### src/rtl/fetch_target_queue_if.sv
// Predictor/fetch-unit facing bundle of the fetch target queue.
// The queue sits on the slave side and the predictor/fetch environment on the master side.
interface fetch_target_queue_if #(
  parameter int unsigned PLEN       = 32,
  parameter int unsigned SLOT_IDX_W = 2,
  parameter int unsigned DEPTH      = 8
);
  localparam int unsigned IDX_W = $clog2(DEPTH);

  logic [PLEN-1:0]       fetch_pc_o;
  logic [PLEN-1:0]       bpu_npc_i;
  logic                  bpu_slot_valid_i;
  logic [SLOT_IDX_W-1:0] bpu_slot_idx_i;
  logic [PLEN-1:0]       bpu_slot_target_i;
  logic                  enq_valid_i;
  logic                  enq_ready_o;
  logic                  deq_valid_o;
  logic                  deq_ready_i;
  logic [PLEN-1:0]       deq_pc_o;
  logic                  deq_slot_valid_o;
  logic [SLOT_IDX_W-1:0] deq_slot_idx_o;
  logic [PLEN-1:0]       deq_slot_target_o;
  logic [IDX_W-1:0]      deq_ftq_idx_o;
  logic                  redirect_valid_i;
  logic [PLEN-1:0]       redirect_pc_i;
  logic [IDX_W:0]        count_o;

  modport slave (
    output fetch_pc_o, enq_ready_o, deq_valid_o, deq_pc_o, deq_slot_valid_o,
           deq_slot_idx_o, deq_slot_target_o, deq_ftq_idx_o, count_o,
    input  bpu_npc_i, bpu_slot_valid_i, bpu_slot_idx_i, bpu_slot_target_i,
           enq_valid_i, deq_ready_i, redirect_valid_i, redirect_pc_i
  );

  modport master (
    input  fetch_pc_o, enq_ready_o, deq_valid_o, deq_pc_o, deq_slot_valid_o,
           deq_slot_idx_o, deq_slot_target_o, deq_ftq_idx_o, count_o,
    output bpu_npc_i, bpu_slot_valid_i, bpu_slot_idx_i, bpu_slot_target_i,
           enq_valid_i, deq_ready_i, redirect_valid_i, redirect_pc_i
  );
endinterface

### src/rtl/fetch_target_queue.sv
// Fetch target queue: decouples branch-predictor output from the fetch unit and
// owns the fetch PC sequence (advance on accepted prediction, reload on redirect).
module fetch_target_queue #(
  parameter int unsigned     PLEN       = 32,
  parameter int unsigned     SLOT_IDX_W = 2,
  parameter int unsigned     DEPTH      = 8,
  parameter logic [PLEN-1:0] RESET_PC   = PLEN'(32'h8000_0000)
) (
  input logic                  clk_i,
  input logic                  rst_ni,
  fetch_target_queue_if.slave  ftq
);
  localparam int unsigned IDX_W = $clog2(DEPTH);
  localparam int unsigned PTR_W = IDX_W + 1;

  typedef struct packed {
    logic [PLEN-1:0]       pc;
    logic                  slot_valid;
    logic [SLOT_IDX_W-1:0] slot_idx;
    logic [PLEN-1:0]       slot_target;
  } entry_t;

  entry_t            mem_q [DEPTH];
  logic [PTR_W-1:0]  head_q, head_d;
  logic [PTR_W-1:0]  tail_q, tail_d;
  logic [PLEN-1:0]   fetch_pc_q, fetch_pc_d;

  logic   full, empty;
  logic   enq_ready, deq_valid;
  logic   enq_fire, deq_fire;
  entry_t wr_entry;
  entry_t head_entry;

  // NOTE: every signal written here gets a default first, so no path leaves it
  // unassigned and no latch is inferred.
  always_comb begin
    full       = (tail_q[IDX_W-1:0] == head_q[IDX_W-1:0]) && (tail_q[IDX_W] != head_q[IDX_W]);
    empty      = (tail_q == head_q);
    // A redirect masks both handshakes so nothing is accepted or consumed
    // in the cycle the queue is being flushed.
    enq_ready  = !full && !ftq.redirect_valid_i;
    deq_valid  = !empty && !ftq.redirect_valid_i;
    enq_fire   = ftq.enq_valid_i && enq_ready;
    deq_fire   = deq_valid && ftq.deq_ready_i;

    wr_entry   = '{pc:          fetch_pc_q,
                   slot_valid:  ftq.bpu_slot_valid_i,
                   slot_idx:    ftq.bpu_slot_idx_i,
                   slot_target: ftq.bpu_slot_target_i};

    head_d     = head_q;
    tail_d     = tail_q;
    fetch_pc_d = fetch_pc_q;

    if (ftq.redirect_valid_i) begin
      head_d     = '0;
      tail_d     = '0;
      fetch_pc_d = ftq.redirect_pc_i;
    end else begin
      if (enq_fire) begin
        tail_d     = tail_q + PTR_W'(1);
        fetch_pc_d = ftq.bpu_npc_i;
      end
      if (deq_fire) begin
        head_d = head_q + PTR_W'(1);
      end
    end
  end

  // NOTE: state registers use non-blocking assignments so every flop samples
  // the pre-edge value of its neighbours regardless of process ordering.
  always_ff @(posedge clk_i or negedge rst_ni) begin
    if (!rst_ni) begin
      head_q     <= '0;
      tail_q     <= '0;
      fetch_pc_q <= RESET_PC;
    end else begin
      head_q     <= head_d;
      tail_q     <= tail_d;
      fetch_pc_q <= fetch_pc_d;
    end
  end

  // NOTE: entry storage is deliberately not reset; validity lives entirely in
  // the pointers, so stale contents are never observed through deq_valid_o.
  always_ff @(posedge clk_i) begin
    if (enq_fire) begin
      mem_q[tail_q[IDX_W-1:0]] <= wr_entry;
    end
  end

  assign head_entry            = mem_q[head_q[IDX_W-1:0]];

  assign ftq.fetch_pc_o        = fetch_pc_q;
  assign ftq.enq_ready_o       = enq_ready;
  assign ftq.deq_valid_o       = deq_valid;
  assign ftq.deq_pc_o          = head_entry.pc;
  assign ftq.deq_slot_valid_o  = head_entry.slot_valid;
  assign ftq.deq_slot_idx_o    = head_entry.slot_idx;
  assign ftq.deq_slot_target_o = head_entry.slot_target;
  assign ftq.deq_ftq_idx_o     = head_q[IDX_W-1:0];
  assign ftq.count_o           = tail_q - head_q;
endmodule

### src/flat_wrapper.sv
// flat-port wrapper written by rule: the top's interface ports become plain ports
module fetch_target_queue_flat 
#(
  parameter int unsigned     PLEN       = 32,
  parameter int unsigned     SLOT_IDX_W = 2,
  parameter int unsigned     DEPTH      = 8,
  parameter logic [PLEN-1:0] RESET_PC   = PLEN'(32'h8000_0000)
)
  (clk_i, rst_ni, ftq_fetch_pc_o, ftq_enq_ready_o, ftq_deq_valid_o, ftq_deq_pc_o, ftq_deq_slot_valid_o, ftq_deq_slot_idx_o, ftq_deq_slot_target_o, ftq_deq_ftq_idx_o, ftq_count_o, ftq_bpu_npc_i, ftq_bpu_slot_valid_i, ftq_bpu_slot_idx_i, ftq_bpu_slot_target_i, ftq_enq_valid_i, ftq_deq_ready_i, ftq_redirect_valid_i, ftq_redirect_pc_i);
  fetch_target_queue_if #(.PLEN(PLEN), .SLOT_IDX_W(SLOT_IDX_W), .DEPTH(DEPTH)) ftq_i ();
  input logic clk_i;
  input logic rst_ni;
  output wire logic [$bits(ftq_i.fetch_pc_o)-1:0] ftq_fetch_pc_o;
  output wire logic [$bits(ftq_i.enq_ready_o)-1:0] ftq_enq_ready_o;
  output wire logic [$bits(ftq_i.deq_valid_o)-1:0] ftq_deq_valid_o;
  output wire logic [$bits(ftq_i.deq_pc_o)-1:0] ftq_deq_pc_o;
  output wire logic [$bits(ftq_i.deq_slot_valid_o)-1:0] ftq_deq_slot_valid_o;
  output wire logic [$bits(ftq_i.deq_slot_idx_o)-1:0] ftq_deq_slot_idx_o;
  output wire logic [$bits(ftq_i.deq_slot_target_o)-1:0] ftq_deq_slot_target_o;
  output wire logic [$bits(ftq_i.deq_ftq_idx_o)-1:0] ftq_deq_ftq_idx_o;
  output wire logic [$bits(ftq_i.count_o)-1:0] ftq_count_o;
  input wire logic [$bits(ftq_i.bpu_npc_i)-1:0] ftq_bpu_npc_i;
  input wire logic [$bits(ftq_i.bpu_slot_valid_i)-1:0] ftq_bpu_slot_valid_i;
  input wire logic [$bits(ftq_i.bpu_slot_idx_i)-1:0] ftq_bpu_slot_idx_i;
  input wire logic [$bits(ftq_i.bpu_slot_target_i)-1:0] ftq_bpu_slot_target_i;
  input wire logic [$bits(ftq_i.enq_valid_i)-1:0] ftq_enq_valid_i;
  input wire logic [$bits(ftq_i.deq_ready_i)-1:0] ftq_deq_ready_i;
  input wire logic [$bits(ftq_i.redirect_valid_i)-1:0] ftq_redirect_valid_i;
  input wire logic [$bits(ftq_i.redirect_pc_i)-1:0] ftq_redirect_pc_i;
  assign ftq_fetch_pc_o = ftq_i.fetch_pc_o;
  assign ftq_enq_ready_o = ftq_i.enq_ready_o;
  assign ftq_deq_valid_o = ftq_i.deq_valid_o;
  assign ftq_deq_pc_o = ftq_i.deq_pc_o;
  assign ftq_deq_slot_valid_o = ftq_i.deq_slot_valid_o;
  assign ftq_deq_slot_idx_o = ftq_i.deq_slot_idx_o;
  assign ftq_deq_slot_target_o = ftq_i.deq_slot_target_o;
  assign ftq_deq_ftq_idx_o = ftq_i.deq_ftq_idx_o;
  assign ftq_count_o = ftq_i.count_o;
  assign ftq_i.bpu_npc_i = ftq_bpu_npc_i;
  assign ftq_i.bpu_slot_valid_i = ftq_bpu_slot_valid_i;
  assign ftq_i.bpu_slot_idx_i = ftq_bpu_slot_idx_i;
  assign ftq_i.bpu_slot_target_i = ftq_bpu_slot_target_i;
  assign ftq_i.enq_valid_i = ftq_enq_valid_i;
  assign ftq_i.deq_ready_i = ftq_deq_ready_i;
  assign ftq_i.redirect_valid_i = ftq_redirect_valid_i;
  assign ftq_i.redirect_pc_i = ftq_redirect_pc_i;
  fetch_target_queue #(.PLEN(PLEN), .SLOT_IDX_W(SLOT_IDX_W), .DEPTH(DEPTH), .RESET_PC(RESET_PC)) u_core (.clk_i(clk_i), .rst_ni(rst_ni), .ftq(ftq_i));
endmodule
### config.mk
export PLATFORM = ihp-sg13g2
export DESIGN_NAME = fetch_target_queue_flat
export DESIGN_NICKNAME = d
export VERILOG_FILES = /design/src/rtl/fetch_target_queue_if.sv /design/src/rtl/fetch_target_queue.sv /design/src/flat_wrapper.sv
export SDC_FILE = /design/constraint.sdc
export NUM_CORES = 1
export LEC_CHECK = 0
export BUFFER_PORTS_ARGS = -buffer_cell sg13g2_buf_4
export CELL_PAD_IN_SITES_DETAIL_PLACEMENT = 0
export CELL_PAD_IN_SITES_GLOBAL_PLACEMENT = 1
export CORE_AREA = 20 20 406 448
export DETAILED_ROUTE_END_ITERATION = 8
export DIE_AREA = 0 0 426 468
export GPL_ROUTABILITY_DRIVEN = 1
export PLACE_DENSITY_LB_ADDON = 0.1
export SLEW_MARGIN = 0
export SYNTH_ARGS = -nofsm -noshare
export SYNTH_HDL_FRONTEND = slang
export SYNTH_SLANG_ARGS = --single-unit
### constraint.sdc
create_clock -name clk_i -period 1.5 [get_ports clk_i]
set_input_delay 0.075 -clock clk_i [delete_from_list [all_inputs] [get_ports clk_i]]
set_output_delay 0.075 -clock clk_i [all_outputs]
set_load 0.005 [all_outputs]
==> flow_summary.yaml, run 1 <==
yosys:
  netlist_area_um2: 48900
  synthTopCellsByArea: "dfrbpq_1 58%, mux2_1 22%, mux4_1 10%"
  ys.flop_type: "dfrbpq_1"
  syn_inst: 1751
  synth_top_cell_area_share_pct: 57.8
  ys_seq_area_share_pct: 57.8
  synth_warnings: 1
  yosysMostFrequentCell: "mux2_1"
  synth.distinct_cells: 30
  synth_top_area_cell: "dfrbpq_1"
  ys_ff_latch: 576
  synth.avg_cell_area_um2: 27.9
  synth_commonest_cells: "604 x mux2_1, 576 x dfrbpq_1, 134 x mux4_1, 119 x buf_1, 42 x o21ai_1"
global_routing:
  grt-ovfl-total: 0
  antenna_found_initial: 0
  grt_max_degree: 17
  grt_pass1_wl_um: 150000
  grt_pass1_vias: 18000
  grt_usage_pct: 6.61
route:
  dr_wl_metal3_um: 48400
  wl_metal2_um: 53800
  num_vias: 15800
  remaining_drc_errors: 0
  detail_route.iter0.violations: 393
  avgViaCountPerCell: 5.65
  firstDrtPassIters: 4
  wl_metal4_um: 260
  routedWlPerCell_um: 36.6
  drt-total-wl_um: 102000
  drtAntennaViolNets: 0
clocking:
  clock_tree.buffer_depth: 3
  cts_tree: "done"
  cts_buffers: 89
  htreeDepth: 4
  path_clk_slew_ns: 0.03
  clock_latency_ns: 0.34
  clock-sinks: 576
  cts_root_buffer: "buf_16"
layout:
  drive_gt1_share_pct: 19.4
  layoutNonFillerInstCount: 2797
  postLayoutCellArea_um2: 64500
  final_nets: 2895
  area_growth_pct: 32.0
  antennaDiodeCount: 0
setup_path:
  rr_startpoint: "u_core.head_q[0]"
  ff2ff_path_depth: 8
  critPathCapture: "ftq_count_o[3]"
  end_kind: "output port"
  cp_max_fo: 6
  startpoint_type: "flip-flop"
  crit_type: "reg2out"
  r2r_slack_ns: 0.04
  reg2reg_to: "u_core.mem_q[0][58]"
  crit_path_start: "u_core.tail_q[2]"
  arrival_ns: 1.48
  cp.required_ns: 1.42
timing:
  min_period_ns: 1.56
  rsz0062_at_grt: "true"
  slew_headroom_pct: 90.3
  clock_skew_ns: 0.00519
  tightest_slew_ns: 0.244
  drv_fanout: 1
  max_freq_mhz: 642
  layout_setup_ws_ns: -0.0578
  setup_viol: 1
  setup_tns_ns: -0.0578
  slew_violations: 0
  timing.final.crit_share_pct: 104
  hold_violations: 0
die:
  rows: 112
  start_util_pct: 29.9
  design.core.area_um2: 163000
  die_area_um2: 199000
  die_w_um: 426
  ioPinCount: 212
  die_y_um: 468
  n_tap_cell: 0
min_path:
  worstHoldPathType: "in2reg"
power_and_ir_drop:
  power.density_nw_per_um2: 681
  p_leak_nw: 6720
  ir_drop_mv: 26.8
outcome:
  violations: "max-fanout violations, negative setup slack"
  status: "finished, violations left"
placement:
  dp_cells: 2551
  post-dp-hpwl_um: 75500
  gp_congestion: 0.528
  port_buffers: 211
  place_area_um2: 56400
  dp_slack_ns: -0.0970
run:
  cap_violations: 0
## final cells by class
| type | count | area [µm²] |
|---|---|---|
| tie cells | 536 | 3890 |
| repair buffers | 619 | 9680 |
| fillers | 9571 | 98700 |
| clock buffers | 97 | 4400 |
| inverters | 39 | 212 |
| multi-input cells | 930 | 18100 |
| flip-flops and latches | 576 | 28200 |
## through the flow
step | utilization, % | hold slack, ns | power, mW
floorplan | - | 0.172 | 27.3
global placement | 34.6 | 0.263 | 29.4
detailed placement | 34.6 | 0.262 | 29.5
CTS | 38.8 | 0.00605 | 44.2
global route | 39.5 | 0.0138 | 45.4
finish | 39.5 | 0.0838 | 43.9
## per-layer routing
metal / up-vias / track usage [%] / part of all wire, %
Metal2: 7208 / 15.2 / 53
Metal1: 8550 / - / -
Metal3: 56 / 11.5 / 47
Metal4: 0 / 0 / 0.25
Metal5: - / 0 / 0
## layout by cell type, fill, tap and decap left out, types with 31 or more instances in the layout
| cell | Yosys | routed |
|---|---|---|
| a21oi_1 | 39 | 38 |
| buf_2 | 17 | 46 |
| buf_1 | 119 | 112 |
| buf_8 | 41 | 103 |
| inv_1 | 39 | 39 |
| dfrbpq_1 | 576 | 572 |
| buf_4 | 27 | 239 |
| a22oi_1 | 31 | 31 |
| dlygate4sd3_1 | 0 | 98 |
| tiehi | 1 | 536 |
| and2_1 | 33 | 32 |
| mux4_1 | 134 | 134 |
| buf_16 | 1 | 118 |
| mux2_1 | 604 | 583 |
| o21ai_1 | 42 | 42 |
## logic make-up (layout without fill, tap and decap cells)
family / after synthesis / after routing / synth area share [%]
compound gates: 113 / 113 / 2.22
xor+xnor: 8 / 8 / 0.238
buf+inv: 244 / 755 / 5.39
flops: 576 / 576 / 57.8
mux: 738 / 738 / 32.9
other cells: 1 / 536 / 0.0149
simple gates: 71 / 71 / 1.49
## state kept, by name (all words and copies together) (netlist names)
signal and cells:
u_core.mem_q 536, u_core.ftq.fetch_pc_o 32, u_core.head_q 4, u_core.tail_q 4
## where the power goes
group | switching [mW] | internal, mW
Sequential | 0.737 | 23.5
Combinational | 1.88 | 3.54
Clock | 4.84 | 9.39
## worst min path at each step
| stage | start | cells after the start | slack (ns) | to |
|---|---|---|---|---|
| floorplan | rst_ni | 0 | 0.17 | u_core.ftq.fetch_pc_o[0] |
| global placement | ftq_redirect_pc_i[26] | 3 | 0.26 | u_core.ftq.fetch_pc_o[26] |
| detailed placement | ftq_redirect_pc_i[14] | 3 | 0.26 | u_core.ftq.fetch_pc_o[14] |
| CTS | ftq_bpu_npc_i[8] | 4 | 0.006 | u_core.ftq.fetch_pc_o[8] |
| global route | ftq_bpu_npc_i[8] | 4 | 0.01 | u_core.ftq.fetch_pc_o[8] |
| finish | ftq_bpu_npc_i[31] | 4 | 0.08 | u_core.ftq.fetch_pc_o[31] |
## worst max-delay path: stages (launching register included)
cell,delay (ns)
dfrbpq_1,0.18
buf_1,0.12
inv_1,0.17
a21oi_2,0.06
a221oi_1,0.19
xnor2_1,0.18
buf_2,0.15
buf_8,0.08
## timing repair
item / 4_1_cts / 5_1_grt
endpoints found under the hold margin: 323 / 0
setup buffers: 17 / 37
hold buffers: 98 / 0
pin swaps: 11 / 13
gates resized for setup: 137 / 116
setup endpoints to repair: 169 / 411
Power figures use the tool's default switching activity.
==> run 2, diff against run 1 <==
ABC_AREA = 1   (was not set)
CORE_AREA = 20 20 439 483   (was 20 20 406 448)
CTS_BUF_LIST = sg13g2_buf_2   (was not set)
DIE_AREA = 0 0 459 503   (was 0 0 426 468)
==> run 2 against run 1 <==
The run still ends with max-fanout violations, negative setup slack unresolved. Core utilization rose by 2.8 points. Largest cell class unchanged. Combinational power rose by 64%. Register-to-register slack got worse by 0.10 ns.
==> flow_summary.yaml, run 2 <==
setup_path:
  arrival_ns: 1.89
  reg2reg_to: "u_core.mem_q[0][20]"
  end_kind: "output port"
  crit_type: "reg2out"
  ff2ff_path_depth: 14
  cp.required_ns: 1.42
  startpoint_type: "flip-flop"
  cp_max_fo: 8
  rr_startpoint: "u_core.head_q[1]"
  cpMostUsedCell: "buf_16"
  crit_path_max_incr_delay_ns: 0.24
  r2r_slack_ns: -0.06
  cp_cell_sequence: "inv_4 > buf_16 > buf_16 > buf_16 > buf_16 > o21ai_1 > a21oi_1 > nor2b_1 > o21ai_1 > buf_4"
  crit_slowest_cell: "dfrbpq_2"
global_routing:
  grt_usage_pct: 8.49
  grt_pass1_vias: 29900
  grt-ovfl-total: 0
  grt_pass1_wl_um: 224000
  grt_max_degree: 17
  antenna_found_initial: 1
die:
  die_y_um: 503
  design.core.area_um2: 191000
  ioPinCount: 212
  start_util_pct: 30.0
  die_w_um: 459
  rows: 121
  die_area_um2: 231000
  n_tap_cell: 0
yosys:
  synth_warnings: 1
  syn_inst: 3662
  ys.flop_type: "dfrbpq_1"
  synth_top_area_cell: "dfrbpq_1"
  synth_commonest_cells: "713 x nand2_1, 576 x dfrbpq_1, 402 x nand4_1, 393 x o21ai_1, 305 x nand2_2"
  yosysMostFrequentCell: "nand2_1"
  ys_ff_latch: 576
  synthTopCellsByArea: "dfrbpq_1 49%, nand2_1 9.0%, nand4_1 7.6%"
  netlist_area_um2: 57400
  synth.distinct_cells: 28
  synth.avg_cell_area_um2: 15.7
  ys_seq_area_share_pct: 49.1
  synth_top_cell_area_share_pct: 49.1
clocking:
  cts_tree: "done"
  clock_latency_ns: 0.77
  clock_tree.buffer_depth: 4
  cts_buffers: 201
  htreeDepth: 5
  clock-sinks: 576
  cts_root_buffer: "buf_2"
  path_clk_slew_ns: 0.06
layout:
  fillers: 12000
  final_util_pct: 42.3
  area_growth_pct: 41.1
  final_cell_mix: "570 x dfrbpq_1, 548 x nand2_2, 536 x tiehi"
  seqCellArea_um2: 28200
  drive_gt1_share_pct: 30.4
  multi_input_area_um2: 24100
  largest_register_ffs: 536
  final_nets: 5281
  layoutNonFillerInstCount: 5244
  postLayoutCellArea_um2: 81100
  final_common_cell: "dfrbpq_1"
timing:
  clock_skew_ns: 0.0289
  tightest_slew_ns: 0.399
  hold_violations: 0
  timing.final.crit_share_pct: 131
  setup_tns_ns: -29.91
  rsz0062_at_grt: "true"
  setup_viol: 174
  min_period_ns: 1.97
  drv_fanout: 1
  layout_setup_ws_ns: -0.470
  slew_headroom_pct: 84.1
  max_freq_mhz: 508
  slew_violations: 0
route:
  firstDrtPassIters: 5
  drtAntennaViolNets: 0
  remaining_drc_errors: 0
  num_vias: 28100
  routedWlPerCell_um: 29.5
  detail_route.iter0.violations: 946
  avgViaCountPerCell: 5.37
  drt-total-wl_um: 155000
placement:
  post-dp-hpwl_um: 114000
  port_buffers: 211
  dp_cells: 4656
  gp_congestion: 0.509
  place_area_um2: 65600
min_path:
  worstHoldPathType: "in2reg"
  holdPathStages: 7
  holdPathEnd: "u_core.mem_q[5][11]"
  hp-start: "ftq_redirect_valid_i"
outcome:
  violations: "max-fanout violations, negative setup slack"
  status: "finished, violations left"
run:
  cap_violations: 0
power_and_ir_drop:
  power_mw: 40.0
  p_leak_nw: 7460
  power.density_nw_per_um2: 494
  ir_drop_mv: 20.9
-- run 2: cell count changes after synthesis, moves of 39 or more --
| cell | before | now |
|---|---|---|
| nor2b_1 | 3 | 46 |
| buf_2 | 17 | 56 |
| o21ai_1 | 42 | 393 |
| nand2b_1 | 1 | 245 |
| nand2_1 | 8 | 713 |
| nand3_1 | 4 | 100 |
| nand2_2 | 0 | 305 |
| nand4_1 | 1 | 402 |
| mux4_1 | 134 | 0 |
| buf_1 | 119 | 209 |
| inv_1 | 39 | 187 |
| a21oi_1 | 39 | 173 |
| mux2_1 | 604 | 2 |
| nor2_1 | 4 | 44 |
-- run 2: metal layers --
metal   GRT usage, %  wire length [µm]  share of wire, %
Metal5             0                25             0.016
Metal2          19.2             79000                51
Metal3          15.1             73800                48
Metal4             0              1770               1.1
-- run 2: timing repair --
item	CTS	global route
setup endpoints to repair	410	566
pin swaps	86	101
hold buffers	205	0
setup buffers	64	72
hold endpoints to repair	514	0
gates cloned	0	0
resized for setup	459	667
-- run 2: how the worst max path moves through the flow --
stage / start / to / cells after the start / slack (ns)
floorplan: u_core.head_q[1] / u_core.mem_q[4][36] / 12 / 0.25
global placement: u_core.head_q[0] / ftq_deq_pc_o[28] / 10 / -0.10
detailed placement: u_core.tail_q[0] / u_core.mem_q[5][58] / 12 / -0.16
CTS: u_core.head_q[2] / ftq_deq_pc_o[6] / 10 / -0.56
global route: u_core.head_q[2] / ftq_deq_pc_o[6] / 10 / -0.74
finish: u_core.head_q[2] / ftq_deq_pc_o[6] / 10 / -0.47
-- run 2: area by class of cell --
class | instances | share of cell area, %
sequential | 576 | 34.8
multi-input combinational | 2494 | 29.7
timing repair buffer | 1177 | 26.5
tie | 536 | 4.80
clock buffer | 209 | 2.34
inverter | 191 | 1.34
clock inverter | 60 | 0.437
antenna | 1 | 0.00672
-- run 2: cell families (layout without fill, tap and decap cells) --
kind of cell | Yosys count | count (layout) | synth area share (%)
other | 1 | 537 | 0.0126
DFF | 576 | 576 | 49.1
buffers and inverters | 591 | 1637 | 11.3
xor gates and xnor gates | 9 | 9 | 0.227
and+or+nand+nor | 1893 | 1893 | 29.9
AOI/OAI and AO/OA | 590 | 590 | 9.39
muxes | 2 | 2 | 0.0632
-- run 2: where the power goes --
group,internal [mW],switching [mW]
clock,2.88,4.34
combinational,4.78,4.10
sequential,23.2,0.776
-- run 2: through the flow --
stage	worst slack [ns]	hold slack, ns
floorplan	0.251	0.172
global placement	-0.101	0.273
detailed placement	-0.158	0.276
CTS	-0.556	0.0727
global route	-0.735	0.0650
finish	-0.470	0.190
-- run 2: critical path, delay by kind of cell, from the launching register on --
kind,cells,cell delay (ns)
buffers and inverters,6,0.49
AO/OA/AOI/OAI,3,0.31
flip-flops,1,0.24
AND/OR/NAND/NOR,1,0.10
==> run 3, diff against run 2 <==
CTS_BUF_LIST = not set   (was sg13g2_buf_2)
==> run 3 against run 2 <==
The run still ends with max-fanout violations, negative setup slack unresolved. Sequential share of layout area grew 1.7 points. Hold slack worse by 0.018 ns. Core utilization shrank 2.0 points. Register-to-register slack better by 0.03 ns. Clock power is 100% higher. Flip-flop and latch count unchanged.
==> flow_summary.yaml, run 3 (synthesis results as in run 2) <==
outcome:
  status: "finished, violations left"
  violations: "max-fanout violations, negative setup slack"
clocking:
  cts_tree: "done"
  clock_latency_ns: 0.35
  clock_tree.buffer_depth: 3
  path_clk_slew_ns: 0.03
  htreeDepth: 4
  cts_root_buffer: "buf_16"
  clock-sinks: 576
  cts_buffers: 89
setup_path:
  cp.required_ns: 1.42
  crit_type: "reg2out"
  rr_startpoint: "u_core.head_q[2]"
  end_kind: "output port"
  arrival_ns: 1.46
  r2r_slack_ns: -0.03
  startpoint_type: "flip-flop"
  cp_max_fo: 8
  ff2ff_path_depth: 14
  reg2reg_to: "u_core.mem_q[0][41]"
power_and_ir_drop:
  p_leak_nw: 7660
  ir_drop_mv: 33.3
  power.density_nw_per_um2: 603
route:
  num_vias: 27000
  drt-total-wl_um: 149000
  avgViaCountPerCell: 5.48
  remaining_drc_errors: 0
  firstDrtPassIters: 5
  routedWlPerCell_um: 30.3
  wl_metal4_um: 1380
  drtAntennaViolNets: 0
  dr_wl_metal3_um: 72200
  wl_metal2_um: 75900
  detail_route.iter0.violations: 1035
layout:
  final_nets: 5025
  fillers: 12100
  final_cell_mix: "701 x nand2_1, 573 x dfrbpq_1, 536 x tiehi"
  antennaDiodeCount: 0
  area_growth_pct: 34.5
  final_common_cell: "nand2_1"
  layoutNonFillerInstCount: 4927
  drive_gt1_share_pct: 24.1
  largest_register_ffs: 536
global_routing:
  grt_pass1_vias: 28400
  grt-ovfl-total: 0
  grt_usage_pct: 8.25
  grt_pass1_wl_um: 217000
  grt_max_degree: 17
  antenna_found_initial: 0
placement:
  dp_cells: 4656
  port_buffers: 211
  dp_slack_ns: -0.158
  gp_congestion: 0.509
  post-dp-hpwl_um: 114000
die:
  start_util_pct: 30.0
  rows: 121
  design.core.area_um2: 191000
  n_tap_cell: 0
  die_area_um2: 231000
  ioPinCount: 212
  die_w_um: 459
  die_y_um: 503
timing:
  hold_violations: 0
  slew_violations: 0
  hold_ws_ns: 0.172
  slew_headroom_pct: 85.7
  min_period_ns: 1.54
  setup_viol: 44
  timing.final.crit_share_pct: 103
  tightest_slew_ns: 0.360
  drv_fanout: 1
  clock_skew_ns: 0.00639
  max_freq_mhz: 650
  layout_setup_ws_ns: -0.0387
  rsz0062_at_grt: "true"
min_path:
  worstHoldPathType: "in2reg"
  hp-start: "ftq_redirect_valid_i"
  holdPathStages: 5
  holdPathEnd: "u_core.head_q[2]"
run:
  cap_violations: 0
run 3: cell types whose count changed in the layout (fill, tap and decap cells not counted), sizes merged:
| cell | delta |
|---|---|
| dlygate4sd3 | -103 |
| inv | -60 |
| buf | -153 |
| antennanp | -1 |
run 3: repair_timing:
action,in CTS,in global routing
hold buffers,102,0
hold endpoints to repair,320,0
setup buffers,39,36
gates resized for setup,360,312
pin swaps,77,82
setup endpoints to repair,310,519
run 3: worst max-delay path: stages, from the launching register on:
cell and delay (ns):
dfrbpq_2 0.23, inv_4 0.06, buf_16 0.10, buf_16 0.08, buf_16 0.07, buf_16 0.07
buf_16 0.07, o21ai_1 0.08, nand2_1 0.06, a22oi_1 0.09, o21ai_1 0.10, buf_4 0.10
run 3: how the worst max path moves through the flow:
stage / startpoint / end / slack [ns] / depth (start not counted)
finish: u_core.head_q[2] / ftq_deq_pc_o[4] / -0.04 / 11
global route: u_core.head_q[2] / ftq_deq_pc_o[4] / -0.23 / 11
CTS: u_core.head_q[2] / ftq_deq_pc_o[4] / -0.16 / 11
detailed placement: u_core.tail_q[0] / u_core.mem_q[5][58] / -0.16 / 12
global placement: u_core.head_q[0] / ftq_deq_pc_o[28] / -0.10 / 10
floorplan: u_core.head_q[1] / u_core.mem_q[4][36] / 0.25 / 12
run 3: final cells by class:
cell class | instances | area, µm² | area share (%)
flip-flops and latches | 576 | 28200 | 36.5
tie cells | 536 | 3890 | 5.04
inverters | 191 | 1070 | 1.39
repair buffers | 1033 | 16400 | 21.3
multi-input cells | 2494 | 23200 | 30.1
clock buffers | 97 | 4400 | 5.70
run 3: per-layer routing:
metal   vias up  share of wire, %  global-route usage, %
Metal1    14700                 -                      -
Metal2    12100                51                   18.6
Metal3      196                48                   14.7
Metal4        0              0.92                0.00540
Metal5        -                 0                      0
run 3: metrics by stage:
| stage | utilization (%) | TNS, ns | total power [mW] | cell area (µm²) |
|---|---|---|---|---|
| 2_1_floorplan | - | 0 | 27.8 | 61300 |
| 3_3_place_gp | 34.3 | -5.99 | 31.2 | 65600 |
| 3_5_place_dp | 34.3 | -8.08 | 31.2 | 65600 |
| 4_1_cts | 38.9 | -7.33 | 46.6 | 74500 |
| 5_1_grt | 40.4 | -18.62 | 48.5 | 77300 |
| 6_report | 40.4 | -0.748 | 46.6 | 77300 |
run 3: power breakdown:
| group | internal, mW | switching, mW |
|---|---|---|
| logic | 4.19 | 3.93 |
| registers | 23.3 | 0.719 |
| clock network | 9.39 | 5.06 |
| total | 36.9 | 9.70 |
